## src/rtl/approx_img_pkg.sv

```systemverilog
// Widths and helpers shared by the compressor multiplier tree and its consumers,
// so both sides agree on row, tap and pixel sizes.
package approx_img_pkg;
    localparam int IMG_PIX_W   = 8;
    localparam int KERNEL_TAPS = 9;
    localparam int PROD_ROW_W  = 16;

    typedef enum logic {
        ST_ACCUM  = 1'b0,
        ST_OUTPUT = 1'b1
    } mac_state_t;

    function automatic int clog2(input int v);
        int r;
        r = 0;
        while ((1 << r) < v) r++;
        return r;
    endfunction
endpackage

```

## src/rtl/exact_cpa_rows.sv

```systemverilog
// Exact carry-propagate add of the compressor's sum and carry rows. Kept exact so
// that error studies of the approximate compressor are not polluted by this stage.
module exact_cpa_rows #(
    parameter int IN_W = 16
) (
    input  logic [IN_W-1:0] sum_row,
    input  logic [IN_W-1:0] carry_row,
    output logic [IN_W:0]   prod
);
    assign prod = {1'b0, sum_row} + {1'b0, carry_row};
endmodule

```

## src/rtl/kernel_mac_accumulator.sv

```systemverilog
// Resolves redundant product rows, accumulates one convolution window of TAPS
// products and hands out a scaled, saturated pixel over valid/ready.
module kernel_mac_accumulator
    import approx_img_pkg::*;
#(
    parameter int IN_W  = PROD_ROW_W,
    parameter int TAPS  = KERNEL_TAPS,
    parameter int ACC_W = 21,
    parameter int SHIFT = 4,
    parameter int OUT_W = IMG_PIX_W
) (
    input  logic             clk,
    input  logic             rst,
    input  logic             in_valid,
    output logic             in_ready,
    input  logic [IN_W-1:0]  in_sum,
    input  logic [IN_W-1:0]  in_carry,
    output logic             out_valid,
    input  logic             out_ready,
    output logic [OUT_W-1:0] out_pixel,
    output logic [ACC_W-1:0] out_acc,
    output logic             out_sat
);
    localparam int CNT_W = (clog2(TAPS) < 1) ? 1 : clog2(TAPS);
    localparam logic [ACC_W-1:0] PIX_MAX = ACC_W'((64'd1 << OUT_W) - 64'd1);
    localparam logic [CNT_W-1:0] LAST_TAP = CNT_W'(TAPS - 1);

    mac_state_t       state;
    logic [CNT_W-1:0] tap_cnt;
    logic [ACC_W-1:0] acc;

    logic [IN_W:0]    prod;
    logic [ACC_W-1:0] acc_next;
    logic [ACC_W-1:0] scaled;
    logic             sat_next;
    logic             accept;

    exact_cpa_rows #(.IN_W(IN_W)) u_cpa (
        .sum_row   (in_sum),
        .carry_row (in_carry),
        .prod      (prod)
    );

    // In OUTPUT the only way to accept is together with the result being taken.
    assign in_ready = (state == ST_ACCUM) || out_ready;
    assign accept   = in_valid && in_ready;

    // tap_cnt is 0 whenever in OUTPUT, so the first tap of a new window restarts acc.
    assign acc_next = ((tap_cnt == '0) ? '0 : acc) + ACC_W'(prod);
    assign scaled   = acc_next >> SHIFT;
    assign sat_next = scaled > PIX_MAX;

    always_ff @(posedge clk) begin
        if (rst) begin
            state     <= ST_ACCUM;
            tap_cnt   <= '0;
            acc       <= '0;
            out_valid <= 1'b0;
            out_pixel <= '0;
            out_acc   <= '0;
            out_sat   <= 1'b0;
        end else begin
            if (state == ST_OUTPUT && out_ready) begin
                state     <= ST_ACCUM;
                out_valid <= 1'b0;
            end
            if (accept) begin
                acc <= acc_next;
                if (tap_cnt == LAST_TAP) begin
                    tap_cnt   <= '0;
                    out_acc   <= acc_next;
                    out_pixel <= sat_next ? '1 : scaled[OUT_W-1:0];
                    out_sat   <= sat_next;
                    out_valid <= 1'b1;
                    state     <= ST_OUTPUT;
                end else begin
                    tap_cnt <= tap_cnt + CNT_W'(1);
                end
            end
        end
    end
endmodule
```

## config.mk

```make
export PLATFORM = ihp-sg13g2
export DESIGN_NAME = kernel_mac_accumulator
export DESIGN_NICKNAME = d
export VERILOG_FILES = /design/src/rtl/approx_img_pkg.sv /design/src/rtl/exact_cpa_rows.sv /design/src/rtl/kernel_mac_accumulator.sv
export SDC_FILE = /design/constraint.sdc
export NUM_CORES = 1
export LEC_CHECK = 0
export ABC_AREA = 1
export BUFFER_PORTS_ARGS = -buffer_cell sg13g2_buf_2
export CAP_MARGIN = 20
export CORE_MARGIN = 35
export CORE_UTILIZATION = 30
export DETAILED_ROUTE_END_ITERATION = 8
export SETUP_SLACK_MARGIN = 0.1
export SLEW_MARGIN = 20
export SYNTH_ARGS = -nofsm -noshare
export SYNTH_HDL_FRONTEND = slang
export SYNTH_SLANG_ARGS = --single-unit
```

## constraint.sdc

```tcl
create_clock -name clk -period 3.1 [get_ports clk]
set_input_delay 0.465 -clock clk [delete_from_list [all_inputs] [get_ports clk]]
set_output_delay 0.465 -clock clk [all_outputs]
set_load 0.03 [all_outputs]
```

* Word level (Yosys, flattened, before mapping)
Index checks and enable logic that the tools add are counted.
Operators by class: mux-type cells 9, reductions and logical operators 5, eq/ne operators 1, bitwise logic cells 1, order comparisons 1, add/sub/neg operators 3
Operators with widths (number):
- 21-bit by 17-bit adder with 21-bit output | 1
- 21-bit two-way mux | 1
- 16-bit by 16-bit adder with 17-bit output | 1
- 17-bit by 8-bit > comparator with 1-bit output (second input constant) | 1
- 8-bit two-way mux | 1
- 1-bit two-way mux | 6
- 4-bit by 1-bit adder with 4-bit output (second input constant) | 1
- 4-bit equality test (second input constant) | 1
- 4-bit logical NOT | 1
- 4-bit two-way mux | 1
- 1-bit logical AND | 2
- 2-bit AND reduction | 1
- 1-bit logical OR | 1
- 1-bit inverter | 1
Word-level totals: bits of input ports 36, word-level logic and storage cells 27, output and inout bits 32, register bits after elaboration 57

* Depth between registers and ports, before layout
Gate-level depths: netlist (run 1).
depth in word-level cells 5, gate-level depth with buffers 33, gate-level depth less buffers 33

* Modules after synthesis
A second synthesis (run 1) with hierarchy kept.
Second synthesis, totals: cell total of the unflattened synthesis 520, area, all modules 6756.8 um2
By module, submodules not included:
- kernel_mac_accumulator | area each 5699.0 um2, sequential area each 2792.4 um2, cells an instance 404, instances 1
- exact_cpa_rows | area each 1057.8 um2, sequential area each 0.0 um2, cells an instance 116, instances 1

* Least setup slack after synthesis (run 1)
OpenSTA, ideal clock, no wires.
kind input-to-reg, from input port in_carry[0], to register out_pixel[0], buffers on the path 0, arrival time 2.412 ns, library setup time 0.122 ns, data required time 2.978 ns, path slack 0.566 ns, cell stages on the path 27, cell sequence xor2_1 -> nand3_1 -> nand2_1 -> nand2_2 -> o21ai_1 -> nand2_2 -> nand2_2 -> nand2_2 -> nand2_2 -> nand2_2 -> nand2_2 -> nand3_1 -> nand2_2 -> nand3_1 -> nand2_2 -> nand2_2 -> nand2_2 -> nand3_1 -> nand2_2 -> nand3_1 -> nand2_2 -> nand3_1 -> nor2_2 -> xor2_1 -> nand2_2 -> nand2_2 -> nand2_1
On the way: cells in the longest elaborated chain, start to end 4
Ends and longest elaborated chain:
- start: declaration | line kernel_mac_accumulator.sv:17 | input logic [IN_W-1:0] in_carry,
- 16-bit by 16-bit adder with 17-bit output * | line exact_cpa_rows.sv:10 | assign prod = {1'b0, sum_row} + {1'b0, carry_row};
- 21-bit by 17-bit adder with 21-bit output * | line kernel_mac_accumulator.sv:49 | assign acc_next = ((tap_cnt == '0) ? '0 : acc) + ACC_W'(prod);
- 17-bit by 8-bit > comparator with 1-bit output | line kernel_mac_accumulator.sv:51 | assign sat_next = scaled > PIX_MAX;
- 8-bit two-way mux * | line kernel_mac_accumulator.sv:72 | out_pixel <= sat_next ? '1 : scaled[OUT_W-1:0];
- end signal: assignment | line kernel_mac_accumulator.sv:72
- end: declaration | line kernel_mac_accumulator.sv:20 | output logic [OUT_W-1:0] out_pixel,
Every way passes the cells marked *; elsewhere a longest branch is shown, timed or not. A chain may end at the register's enable or synchronous reset.

* Final worst setup path (run 1)
from register tap_cnt[0], to register out_pixel[5]
On the way: cells in the longest elaborated chain, start to end 5, elaborated cells on any way between the ends 7, classes of those cells 1 x add/sub; 1 x order compare; 1 x eq/ne; 2 x mux; 2 x reduce/logical
Ends and longest elaborated chain:
- start: declaration | line kernel_mac_accumulator.sv:29 | logic [CNT_W-1:0] tap_cnt;
- start signal: assignment | line kernel_mac_accumulator.sv:77 | tap_cnt <= tap_cnt + CNT_W'(1);
- 4-bit logical NOT | line kernel_mac_accumulator.sv:49
- 21-bit two-way mux | line kernel_mac_accumulator.sv:49
- 21-bit by 17-bit adder with 21-bit output | line kernel_mac_accumulator.sv:49
- 17-bit by 8-bit > comparator with 1-bit output | line kernel_mac_accumulator.sv:51
- 8-bit two-way mux | line kernel_mac_accumulator.sv:72
Several ways; a longest one is shown, not always the timed one.

==> results of run 1 <==
[flip-flops by register name, summed over array words and instances, names as in the netlist]
name       flops
out_pixel      8
tap_cnt        4
state          1
out_sat        1
out_acc       21
out_valid      1
acc           21
[cell type report]
class / instances / area (um^2) / share of cell area, %
tie: 57 / 414 / 4.89
clock inverter: 7 / 38.1 / 0.450
sequential: 57 / 2790 / 33.0
clock buffer: 17 / 749 / 8.86
timing repair buffer: 100 / 860 / 10.2
multi-input combinational: 369 / 3420 / 40.4
inverter: 33 / 185 / 2.19
[synth_stat cells]
| cell | number | area share (%) |
|---|---|---|
| nand2_1 | 116 | 13 |
| a21oi_1 | 62 | 8.6 |
| dfrbpq_1 | 57 | 42 |
| nor2_1 | 34 | 3.8 |
| inv_1 | 32 | 2.7 |
| o21ai_1 | 32 | 4.4 |
| xor2_1 | 27 | 6.0 |
| xnor2_1 | 21 | 4.6 |
| nand2_2 | 19 | 3.1 |
| nor2b_1 | 16 | 2.2 |
| nand3_1 | 15 | 2.1 |
| buf_1 | 12 | 1.3 |
| a21o_1 | 8 | 1.5 |
| nand2b_1 | 8 | 1.1 |
| nor2_2 | 3 | 0.50 |
| or2_1 | 3 | 0.41 |
| buf_8 | 2 | 0.72 |
| nor3_1 | 2 | 0.28 |
| a22oi_1 | 1 | 0.17 |
| and2_1 | 1 | 0.14 |
| buf_4 | 1 | 0.22 |
| dlygate4sd1_1 | 1 | 0.22 |
| dlygate4sd2_1 | 1 | 0.22 |
| inv_4 | 1 | 0.17 |
| nand4_1 | 1 | 0.17 |
| tiehi | 1 | 0.11 |
[metal layers]
| layer | global-route usage, % | up-vias | share of wire [%] |
|---|---|---|---|
| Metal5 | 0 | - | 0 |
| Metal1 | - | 1846 | - |
| Metal2 | 9.03 | 1406 | 54 |
| Metal4 | 0 | 0 | 1.1 |
| Metal3 | 6.68 | 23 | 45 |
[power breakdown]
part / internal [uW] / switching (uW)
logic: 128 / 196
clock network: 776 / 286
registers: 1040 / 14.0
total: 1950 / 495
[worst paths after layout]
path,to,slack (ns),cells past startpoint,startpoint
min reg2reg,out_sat,0.29,2,out_sat
min,out_sat,0.29,2,out_sat
max,out_pixel[5],0.36,31,tap_cnt[0]
max reg2reg,out_pixel[5],0.36,31,tap_cnt[0]
[per-stage QoR]
| step | setup slack [ns] | cells | hold WS [ns] | utilization, % |
|---|---|---|---|---|
| 4_1_cts | 0.239 | 632 | 0.297 | 39.5 |
| 5_1_grt | 0.0781 | 640 | 0.313 | 39.8 |
| 3_5_place_dp | 0.121 | 608 | 0.290 | 35.7 |
| 3_3_place_gp | 0.201 | 608 | 0.286 | 35.7 |
| 2_1_floorplan | 0.566 | 533 | 0.284 | - |
| 6_report | 0.363 | 640 | 0.294 | 39.8 |
[worst reg2reg max path: cells and delay by family (launching register included)]
| family | cells | stage delay (ns) |
|---|---|---|
| AOI/OAI and AO/OA | 1 | 0.14 |
| xor gates and xnor gates | 1 | 0.16 |
| buffers and inverters | 3 | 0.32 |
| DFF | 1 | 0.21 |
| and+or+nand+nor | 26 | 1.76 |
[kinds of logic (layout without fill, tap and decap cells)]
family | Yosys count | count (layout)
flops | 57 | 57
other cells | 1 | 57
compound gates | 103 | 103
buf+inv | 50 | 157
simple gates | 218 | 218
xor+xnor | 48 | 48
[what timing repair did]
action	4_1_cts	5_1_grt
resized for setup	0	7
setup endpoints to repair	0	9
setup buffers	0	8
[cells in the final DEF (no fill, tap or decap)]
cell,n
a21o_1,8
a21oi_1,62
a22oi_1,1
and2_1,1
buf_1,29
buf_16,16
buf_2,70
buf_4,1
buf_8,1
dfrbpq_1,57
inv_1,39
inv_4,1
nand2_1,114
nand2_2,21
nand2b_1,8
nand3_1,15
nand4_1,1
nor2_1,33
nor2_2,4
nor2b_1,16
nor3_1,2
o21ai_1,32
or2_1,3
tiehi,57
xnor2_1,21
xor2_1,27
==> qor.txt, run 1 <==
Layout Nets - 671
Worst VDD drop - 3330 uV
syn_area_per_cell - 13.8 um^2
most frequent CP cell - nand2_2
Clock Sink Count - 57
Setup crit end kind - flop
vias in the first global route - 3381
Hold Buf Count CTS - 0
post-route cell area - 8460 um^2
failing checks - fanout limit
critical path's largest stage delay - 0.21 ns
worst skew pair latency - 0.29 ns
Setup CP Type - flop to flop
initial cell density of the core - 30.9%
first-pass GRT wire length - 21000 um
via count - 3275
Antenna Diode Count - 0
Seq/Total Area, Yosys - 42.5%
Die ar. - 47500 um^2
antenna violations before repair - 0
Power Dens Cells - 289 nW/um^2
DR WL Metal4 - 146 um
Max-cap violations - 0
share of cells above drive strength 1 - 17.8%
row count - 38
Setup Skew - 0.00633 ns
port bufs - 67
# IOs - 68
number of buffers created by CTS - 17
hpwl dp - 11400 um
DR DRC count - 0
Syn-to-layout area delta - 28.7%
routed wire length per instance - 21.6 um
WL Metal3 - 6260 um
mux cell area share after synthesis - 0%
total gr overflow - 0
tap cells - 0
unrepaired setup endpoints after global routing - false
HP Class - flop to flop
arrival time at the worst endpoint - 2.91 ns
Post-Synthesis Cells - 477
area post-placement - 7590 um^2
FMAX - 365 MHz
Max Slew Vio Count - 0
DR iter-0 viols - 96
Cell Area, Synth - 6570 um^2
drt via density - 5.12
Leakage - 0.837 uW
DRT Pass-1 Iters - 4
core area - 21200 um^2
yosys warns - 1
H-tree levels - 4
Worst EP required - 3.27 ns
Distinct cells, synth - 26
Least-Margin Pin Slew - 0.379 ns
routed wire length - 13800 um
Compound-Gate Fraction of Synth Area - 14.7%
Metal2 Wirelength - 7400 um
CTS clk-pin slew, worst paths - 0.03 ns
main combinational cell family by area after synthesis - simple AND/OR/NAND/NOR gates
total power - 2440 uW
GP Congestion - 0.510
largest delay contributor family on the critical path - simple AND/OR/NAND/NOR gates
CTS tree - built
crit path max-delay cell type - dfrbpq_1
Final setup viols - 0
Worst Setup Start Kind - flop
Bufs and invs on worst path - 3
GRT Util Overall - 3.87%
xor and xnor area share after synthesis - 10.6%
Final Hold Vio Count - 0
Fillers - 1386
outcome - complete, but fails checks
maximum number of pins on one net before global-route repair - 17
Die Height - 218 um
CTS max path bufs - 2
Crit Path Max Fanout - 8
period utilization - 88.3%
Die W - 218 um
setup TNS - 0 ns
worst rel slew slack - 84.9%
simple-gate share of the synthesized area - 26.6%
Routed Antenna Nets - 0
max-fanout violation count - 1
Seq cells post-synth - 57
crit path time final - 2.74 ns
Clk Tree Root Cell - buf_8
Note: power is estimated with default switching activity, not from simulation.
==> inputs of run 2 (changes only) <==
--- a/config.mk
+++ b/config.mk
@@ -16,3 +16,4 @@
 export SYNTH_ARGS = -nofsm -noshare
 export SYNTH_HDL_FRONTEND = slang
 export SYNTH_SLANG_ARGS = --single-unit
+export TNS_END_PERCENT = 5
==> constraint.sdc (replaced) <==
create_clock -name clk -period 2.3 [get_ports clk]
set_input_delay 0.345 -clock clk [delete_from_list [all_inputs] [get_ports clk]]
set_output_delay 0.345 -clock clk [all_outputs]
set_load 0.03 [all_outputs]
==> run 2 against run 1 <==
  * The run ends with fanout limit, setup timing unresolved
  * Maximum frequency is 2.9% lower
  * Clock power is 37% higher
  * Total power is 46% higher
  * Sequential cell count stayed put
  * Die area stayed put
  * Routed wire length is 27% higher
  * Sequential share of layout area is 4.9 points lower
  * Clock-buffer cell count stayed put
  * Global-route usage is 0.97 points higher
  * Cell area is 18% higher
  * Critical path type unchanged
  * Via count is 26% higher
  * Non-clock buffer count is 176 higher
==> qor.txt, run 2 (synthesis results as in run 1) <==
Hold Buf Count CTS - 0 (unchanged)
DP Worst Slack - -0.374 ns (-0.494 ns)
R2R depth - 32 (+3.2%)
Max-cap violations - 0 (unchanged)
crit path max-delay cell type - o21ai_1
routed wire length per instance - 21.4 um (-0.70%)
outcome - complete, but fails checks
crit path time final - 2.82 ns (+0.0832 ns)
grt Metal2 use - 12.5% (+3.4 points)
core area - 21200 um^2 (unchanged)
total power - 3560 uW (+46%)
antenna violations before repair - 0 (unchanged)
min-delay src - out_acc[7]
number of buffers created by CTS - 17 (unchanged)
FMAX - 355 MHz (-2.9%)
CP endpoint - acc[3]
Clock Sink Count - 57 (unchanged)
drt via density - 5.07 (-0.88%)
clock network fraction of total power - 40.7% (-2.8 points)
Least-Margin Pin Slew - 0.204 ns (-0.175 ns)
most frequent CP cell - buf_1
CP startpoint - tap_cnt[2]
CTS clk-pin slew, worst paths - 0.03 ns (about the same)
share of cells above drive strength 1 - 18.6% (+0.81 points)
first-pass GRT wire length - 26500 um (+26%)
DR iter-0 viols - 192 (+100%)
CTS max path bufs - 2 (unchanged)
Setup Skew - 0.00595 ns (-0.000379 ns)
grt Metal4 use - 0.296% (+0.30 points)
top flop regs - acc (21), out_acc (21), out_pixel (8)
# IOs - 68 (unchanged)
most common cell after layout, fill and taps aside - buf_1
Setup crit end kind - flop
Die ar. - 47500 um^2 (unchanged)
row count - 38 (unchanged)
maximum number of pins on one net before global-route repair - 17 (unchanged)
critical path's largest stage delay - 0.19 ns (-0.02 ns)
Reg-to-Reg Start - tap_cnt[2]
Worst VDD drop - 8620 uV (+160%)
CP Depth - 32 (+3.2%)
port bufs - 67 (unchanged)
Syn-to-layout area delta - 51.5%
Worst Setup Start Kind - flop
max-fanout violation count - 1 (unchanged)
largest delay contributor family on the critical path - buffers and inverters
initial cell density of the core - 30.9% (unchanged)
Setup CP Type - flop to flop
Clk Tree Root Cell - buf_8
switching share of power - 22.2% (+1.9 points)
H-tree levels - 4 (unchanged)
Power Dens Cells - 357 nW/um^2 (+24%)
Final Hold Vio Count - 0 (unchanged)
failing checks - fanout limit, setup timing
Routed Antenna Nets - 0 (unchanged)
Antenna Diode Count - 0 (unchanged)
Top Usage Layer GRT - Metal2
vias in the first global route - 4013 (+19%)
GRT Util Overall - 4.84% (+0.97 points)
arrival time at the worst endpoint - 2.98 ns (+0.07 ns)
period utilization - 123% (+34 points)
HP Class - flop to flop
Worst EP required - 2.46 ns (-0.81 ns)
flop2flop setup slack - -0.52 ns (-0.88 ns)
DRT Pass-1 Iters - 5 (+1)
Metal3 Use GR - 7.17% (+0.49 points)
Crit Path Max Fanout - 7 (-1)
Layout Nets - 847 (+26%)
GP Congestion - 0.510 (about the same)
CTS tree - built
unrepaired setup endpoints after global routing - true
tap cells - 0 (unchanged)
Bufs and invs on worst path - 24 (+21)
hpwl dp - 12500 um (+9.5%)
Comb pwr share - 19.3% (+6.0 points)
Switching Power - 791 uW (+60%)
worst skew pair latency - 0.29 ns (about the same)
via count - 4139 (+26%)
Sequential Power Share - 40.0% (-3.2 points)
Die Height - 218 um (unchanged)
FF-to-FF End - acc[3]
commonest non-fill, non-tap cells in the layout - 191 x buf_1, 99 x nand2_1, 77 x buf_2, 60 x a21oi_1, 57 x tiehi
total gr overflow - 0 (unchanged)
Die W - 218 um (unchanged)
Final setup viols - 42 (+42)
Final WS setup - -0.520 ns (-0.883 ns)
Max Slew Vio Count - 0 (unchanged)
worst rel slew slack - 91.9% (+7.0 points)
DR DRC count - 0 (unchanged)
Int Pwr - 2760 uW (+42%)
routed wire length - 17500 um (+27%)
Leakage - 0.767 uW (-8.3%)
==> run 2: cell count changes in the layout (fill, tap and decap cells not counted), sizes merged <==
cell  previous run  this run
buf            117       293
==> run 2: power groups by stage <==
stage | Combinational [uW] | Clock (uW) | Sequential [uW]
5_1_grt | 758 | 1510 | 1430
3_5_place_dp | 508 | 0 | 1430
4_1_cts | 615 | 1470 | 1420
2_1_floorplan | 335 | 0 | 1430
6_report | 685 | 1450 | 1420
3_3_place_gp | 494 | 0 | 1430
==> run 2: worst min-delay path by stage <==
stage | end | slack, ns | cells after the start
4_1_cts | state | 0.30 | 4
2_1_floorplan | acc[10] | 0.28 | 2
3_3_place_gp | out_sat | 0.28 | 2
5_1_grt | state | 0.31 | 4
6_report | out_acc[7] | 0.30 | 2
3_5_place_dp | out_sat | 0.30 | 2
==> run 2: layout make-up <==
cell class,instances,area (um^2)
Clock buffer,17,749
Clock inverter,7,38.1
Fill cell,1288,11300
Inverter,33,192
Multi-Input combinational cell,369,3500
Sequential cell,57,2800
Tie cell,57,414
Timing Repair Buffer,276,2270
==> run 2: tightest hold or removal path, cell delays in order (launching register included) <==
cell,delay [ns]
dfrbpq_1,0.17
nand2_1,0.04
a21oi_1,0.05
==> run 2: per-stage QoR <==
stage | cells | area [um^2] | hold slack (ns) | setup TNS (ns) | utilization, %
6_report | 816 | 9960 | 0.305 | -11.24 | 46.9
5_1_grt | 816 | 9960 | 0.314 | -21.18 | 46.9
4_1_cts | 809 | 9760 | 0.297 | -3.59 | 46.0
3_5_place_dp | 692 | 8220 | 0.297 | -4.99 | 38.7
3_3_place_gp | 692 | 8220 | 0.284 | -3.29 | 38.7
2_1_floorplan | 533 | 6980 | 0.284 | -0.939 | -
==> run 2: metal layers <==
metal   vias to the layer above  wire length, um
Metal5                        -                0
Metal4                        0              867
Metal3                      142             7040
Metal2                     1807             9580
Metal1                     2190                -
==> run 2: what timing repair did <==
item | CTS | global route
pin swaps | 10 | 10
gates resized for setup | 16 | 38
endpoints found under the setup margin | 21 | 48
setup buffers | 93 | 7
==> inputs of run 3 (changes only) <==
--- a/config.mk
+++ b/config.mk
@@ -15,5 +15,6 @@
 export SLEW_MARGIN = 20
 export SYNTH_ARGS = -nofsm -noshare
 export SYNTH_HDL_FRONTEND = slang
+export SYNTH_HIERARCHICAL = 1
 export SYNTH_SLANG_ARGS = --single-unit
 export TNS_END_PERCENT = 5
==> run 3 against run 2 <==
  * The run still ends with fanout limit, setup timing unresolved
  * Cell count up 5.9%
  * Maximum frequency rose by 1.3%
  * Largest power group unchanged
  * Sequential cell count is the same
  * Critical path type is now input pin to flop
  * Synthesized area is 2.8% higher
  * Highest routed layer unchanged
==> qor.txt, run 3 <==
total power - 3440 uW (-3.1%)
clock network fraction of total power - 41.5% (+0.8 points)
outcome - complete, but fails checks
unrepaired setup endpoints after global routing - true
hpwl dp - 12300 um (-1.1%)
Sequential Power Share - 41.0% (+1.0 points)
Hold Buf Count CTS - 0 (unchanged)
first-pass GRT wire length - 24900 um (-6.1%)
GRT Util Overall - 4.39% (-0.45 points)
CTS clk-pin slew, worst paths - 0.03 ns (about the same)
Switching Power - 720 uW (-8.9%)
FMAX - 359 MHz (+1.3%)
Metal2 Wirelength - 9570 um (about the same)
Setup Skew - 0.00393 ns (-0.00202 ns)
tap cells - 0 (unchanged)
Least-Margin Pin Slew - 0.276 ns (+0.0717 ns)
Post-synth top cells - 100 x nand2_1, 61 x a21oi_1, 60 x inv_1
share of cells above drive strength 1 - 20.9% (+2.3 points)
Comb pwr share - 17.5% (-1.8 points)
mux cell area share after synthesis - 0% (unchanged)
initial cell density of the core - 31.4% (+0.46 points)
Yosys top cell by area - dfrbpq_1
Final Hold Vio Count - 0 (unchanged)
Seq/Total Area, Yosys - 41.3% (-1.2 points)
top_reg_cell synth - dfrbpq_1
Worst Setup Start Kind - input pin
most common cell after layout, fill and taps aside - buf_1
vias in the first global route - 4065 (+1.3%)
Die Height - 220 um (+0.95%)
Clock Sink Count - 57 (unchanged)
max layer used - Metal4
WL Metal3 - 6330 um (-10%)
yosys warns - 4 (+3)
Clk Tree Root Cell - buf_8
post-route cell area - 10400 um^2 (+3.9%)
commonest non-fill, non-tap cells in the layout - 190 x buf_1, 86 x nand2_1, 81 x buf_2, 62 x inv_1
most frequent CP cell - buf_1
Syn-to-layout area delta - 53.2%
main combinational cell family by area after synthesis - simple AND/OR/NAND/NOR gates
maximum number of pins on one net before global-route repair - 17 (unchanged)
CTS max path bufs - 2 (unchanged)
Setup crit end kind - flop
worst skew pair latency - 0.29 ns (about the same)
DR iter-0 viols - 124 (-35%)
Power Dens Cells - 333 nW/um^2 (-6.8%)
number of buffers created by CTS - 17 (unchanged)
Antenna Diode Count - 0 (unchanged)
switching share of power - 20.9% (-1.3 points)
period utilization - 121% (-1.6 points)
Max-cap violations - 0 (unchanged)
GP Congestion - 0.509 (about the same)
Worst EP required - 2.47 ns (about the same)
area share of the largest cell type after synthesis - 41.3% (-1.2 points)
area post-placement - 8750 um^2 (+6.4%)
DRT Pass-1 Iters - 4 (-1)
total gr overflow - 0 (unchanged)
CTS tree - built
Die ar. - 48400 um^2 (+1.9%)
max-fanout violation count - 1 (unchanged)
Post-Synthesis Cells - 520 (+9.0%)
via count - 4114 (-0.60%)
worst rel slew slack - 89.0% (-2.9 points)
# IOs - 68 (unchanged)
Fillers - 1365 (+6.0%)
top flop regs - acc (21), out_acc (21), out_pixel (8)
crit path max-delay cell type - nand3_1
Die W - 220 um (+0.95%)
HP Class - input pin to flop
Seq cells post-synth - 57 (unchanged)
routed wire length - 16300 um (-6.7%)
crit path time final - 2.78 ns (-0.0361 ns)
row count - 38 (unchanged)
Setup CP Type - input pin to flop
Max Slew Vio Count - 0 (unchanged)
antenna violations before repair - 0 (unchanged)
Worst VDD drop - 8610 uV (-0.14%)
Layout Nets - 895 (+5.7%)
arrival time at the worst endpoint - 2.95 ns (-0.03 ns)
port bufs - 67 (unchanged)
Cell Area, Synth - 6760 um^2 (+2.8%)
failing checks - fanout limit, setup timing
xor and xnor area share after synthesis - 5.37% (-5.2 points)
Compound-Gate Fraction of Synth Area - 16.2% (+1.5 points)
DR DRC count - 0 (unchanged)
Crit Path Max Fanout - 3 (-4)
core area - 21500 um^2 (+1.3%)
routed wire length per instance - 18.9 um (-12%)
Final setup viols - 29 (-31%)
critical path's largest stage delay - 0.15 ns (-0.04 ns)
DR WL Metal4 - 406 um (-53%)
simple-gate share of the synthesized area - 30.3% (+3.7 points)
largest cells by area after synthesis - dfrbpq_1 41%, nand2_1 11%, a21oi_1 8.2%
Final WS setup - -0.484 ns (+0.0361 ns)
syn_area_per_cell - 13.0 um^2 (-5.7%)
Routed Antenna Nets - 0 (unchanged)
drt via density - 4.76 (-6.1%)
Leakage - 0.748 uW (-2.5%)
Min Hold Slack - 0.214 ns (-0.0903 ns)
Int Pwr - 2720 uW (-1.5%)
most frequent cell after synthesis - nand2_1
Distinct cells, synth - 28 (+7.7%)
H-tree levels - 4 (unchanged)
[run 3: cells by family (layout without fill, tap and decap cells)]
kind of cell    after synthesis  after routing
other cells                   1             57
xor+xnor                     25             25
simple gates                244            244
flops                        57             57
buf+inv                      76            364
compound gates              117            117
[run 3: final timing paths]
path | start | endpoint | slack, ns | cells after the start
worst max-delay path | in_carry[0] | out_pixel[6] | -0.48 | 34
worst min-delay path | rst | acc[10] | 0.21 | 2
worst max register to register | tap_cnt[0] | out_pixel[4] | -0.12 | 25
worst min register to register | out_acc[1] | out_acc[1] | 0.29 | 2
[run 3: timing repair]
action | 4_1_cts | 5_1_grt
pin swaps | 13 | 19
endpoints found under the setup margin | 24 | 38
gates resized for setup | 35 | 33
setup buffers | 51 | 16
cloned | 0 | 0
[run 3: per-layer routing]
metal | vias to the layer above | global-route usage [%]
Metal5 | - | 0
Metal4 | 0 | 0
Metal3 | 67 | 6.63
Metal2 | 1695 | 11.4
Metal1 | 2352 | -
[run 3: per-stage QoR]
step / std cells / utilization (%) / worst slack (ns) / setup TNS, ns
after floorplan: 576 / - / -0.301 / -3.24
after global placement: 773 / 40.7 / -0.634 / -11.53
after detailed placement: 773 / 40.7 / -0.736 / -13.99
after CTS: 848 / 46.8 / -0.369 / -5.77
after global routing: 864 / 48.1 / -0.782 / -18.38
final: 864 / 48.1 / -0.484 / -8.76
[run 3: power groups by stage]
stage | sequential [uW] | combinational, uW | clock, uW
3_3_place_gp | 1420 | 485 | 0
2_1_floorplan | 1420 | 301 | 0
3_5_place_dp | 1420 | 490 | 0
5_1_grt | 1410 | 677 | 1500
4_1_cts | 1410 | 551 | 1450
6_report | 1410 | 604 | 1430
[run 3: area by class of cell]
| cell class | instances | area, um^2 | area share, % |
|---|---|---|---|
| clock buffers | 17 | 749 | 7.24 |
| clock inverters | 7 | 38.1 | 0.368 |
| inverters | 62 | 354 | 3.42 |
| multi-input cells | 386 | 3680 | 35.6 |
| flip-flops and latches | 57 | 2790 | 27.0 |
| tie cells | 57 | 414 | 4.00 |
| repair buffers | 278 | 2320 | 22.4 |
[run 3: worst max-delay path: cells and delay by family]
kind	cells	cell delay, ns
xor gates and xnor gates	2	0.19
AOI/OAI and AO/OA	4	0.41
and+or+nand+nor	14	1.05
buffers and inverters	14	0.95
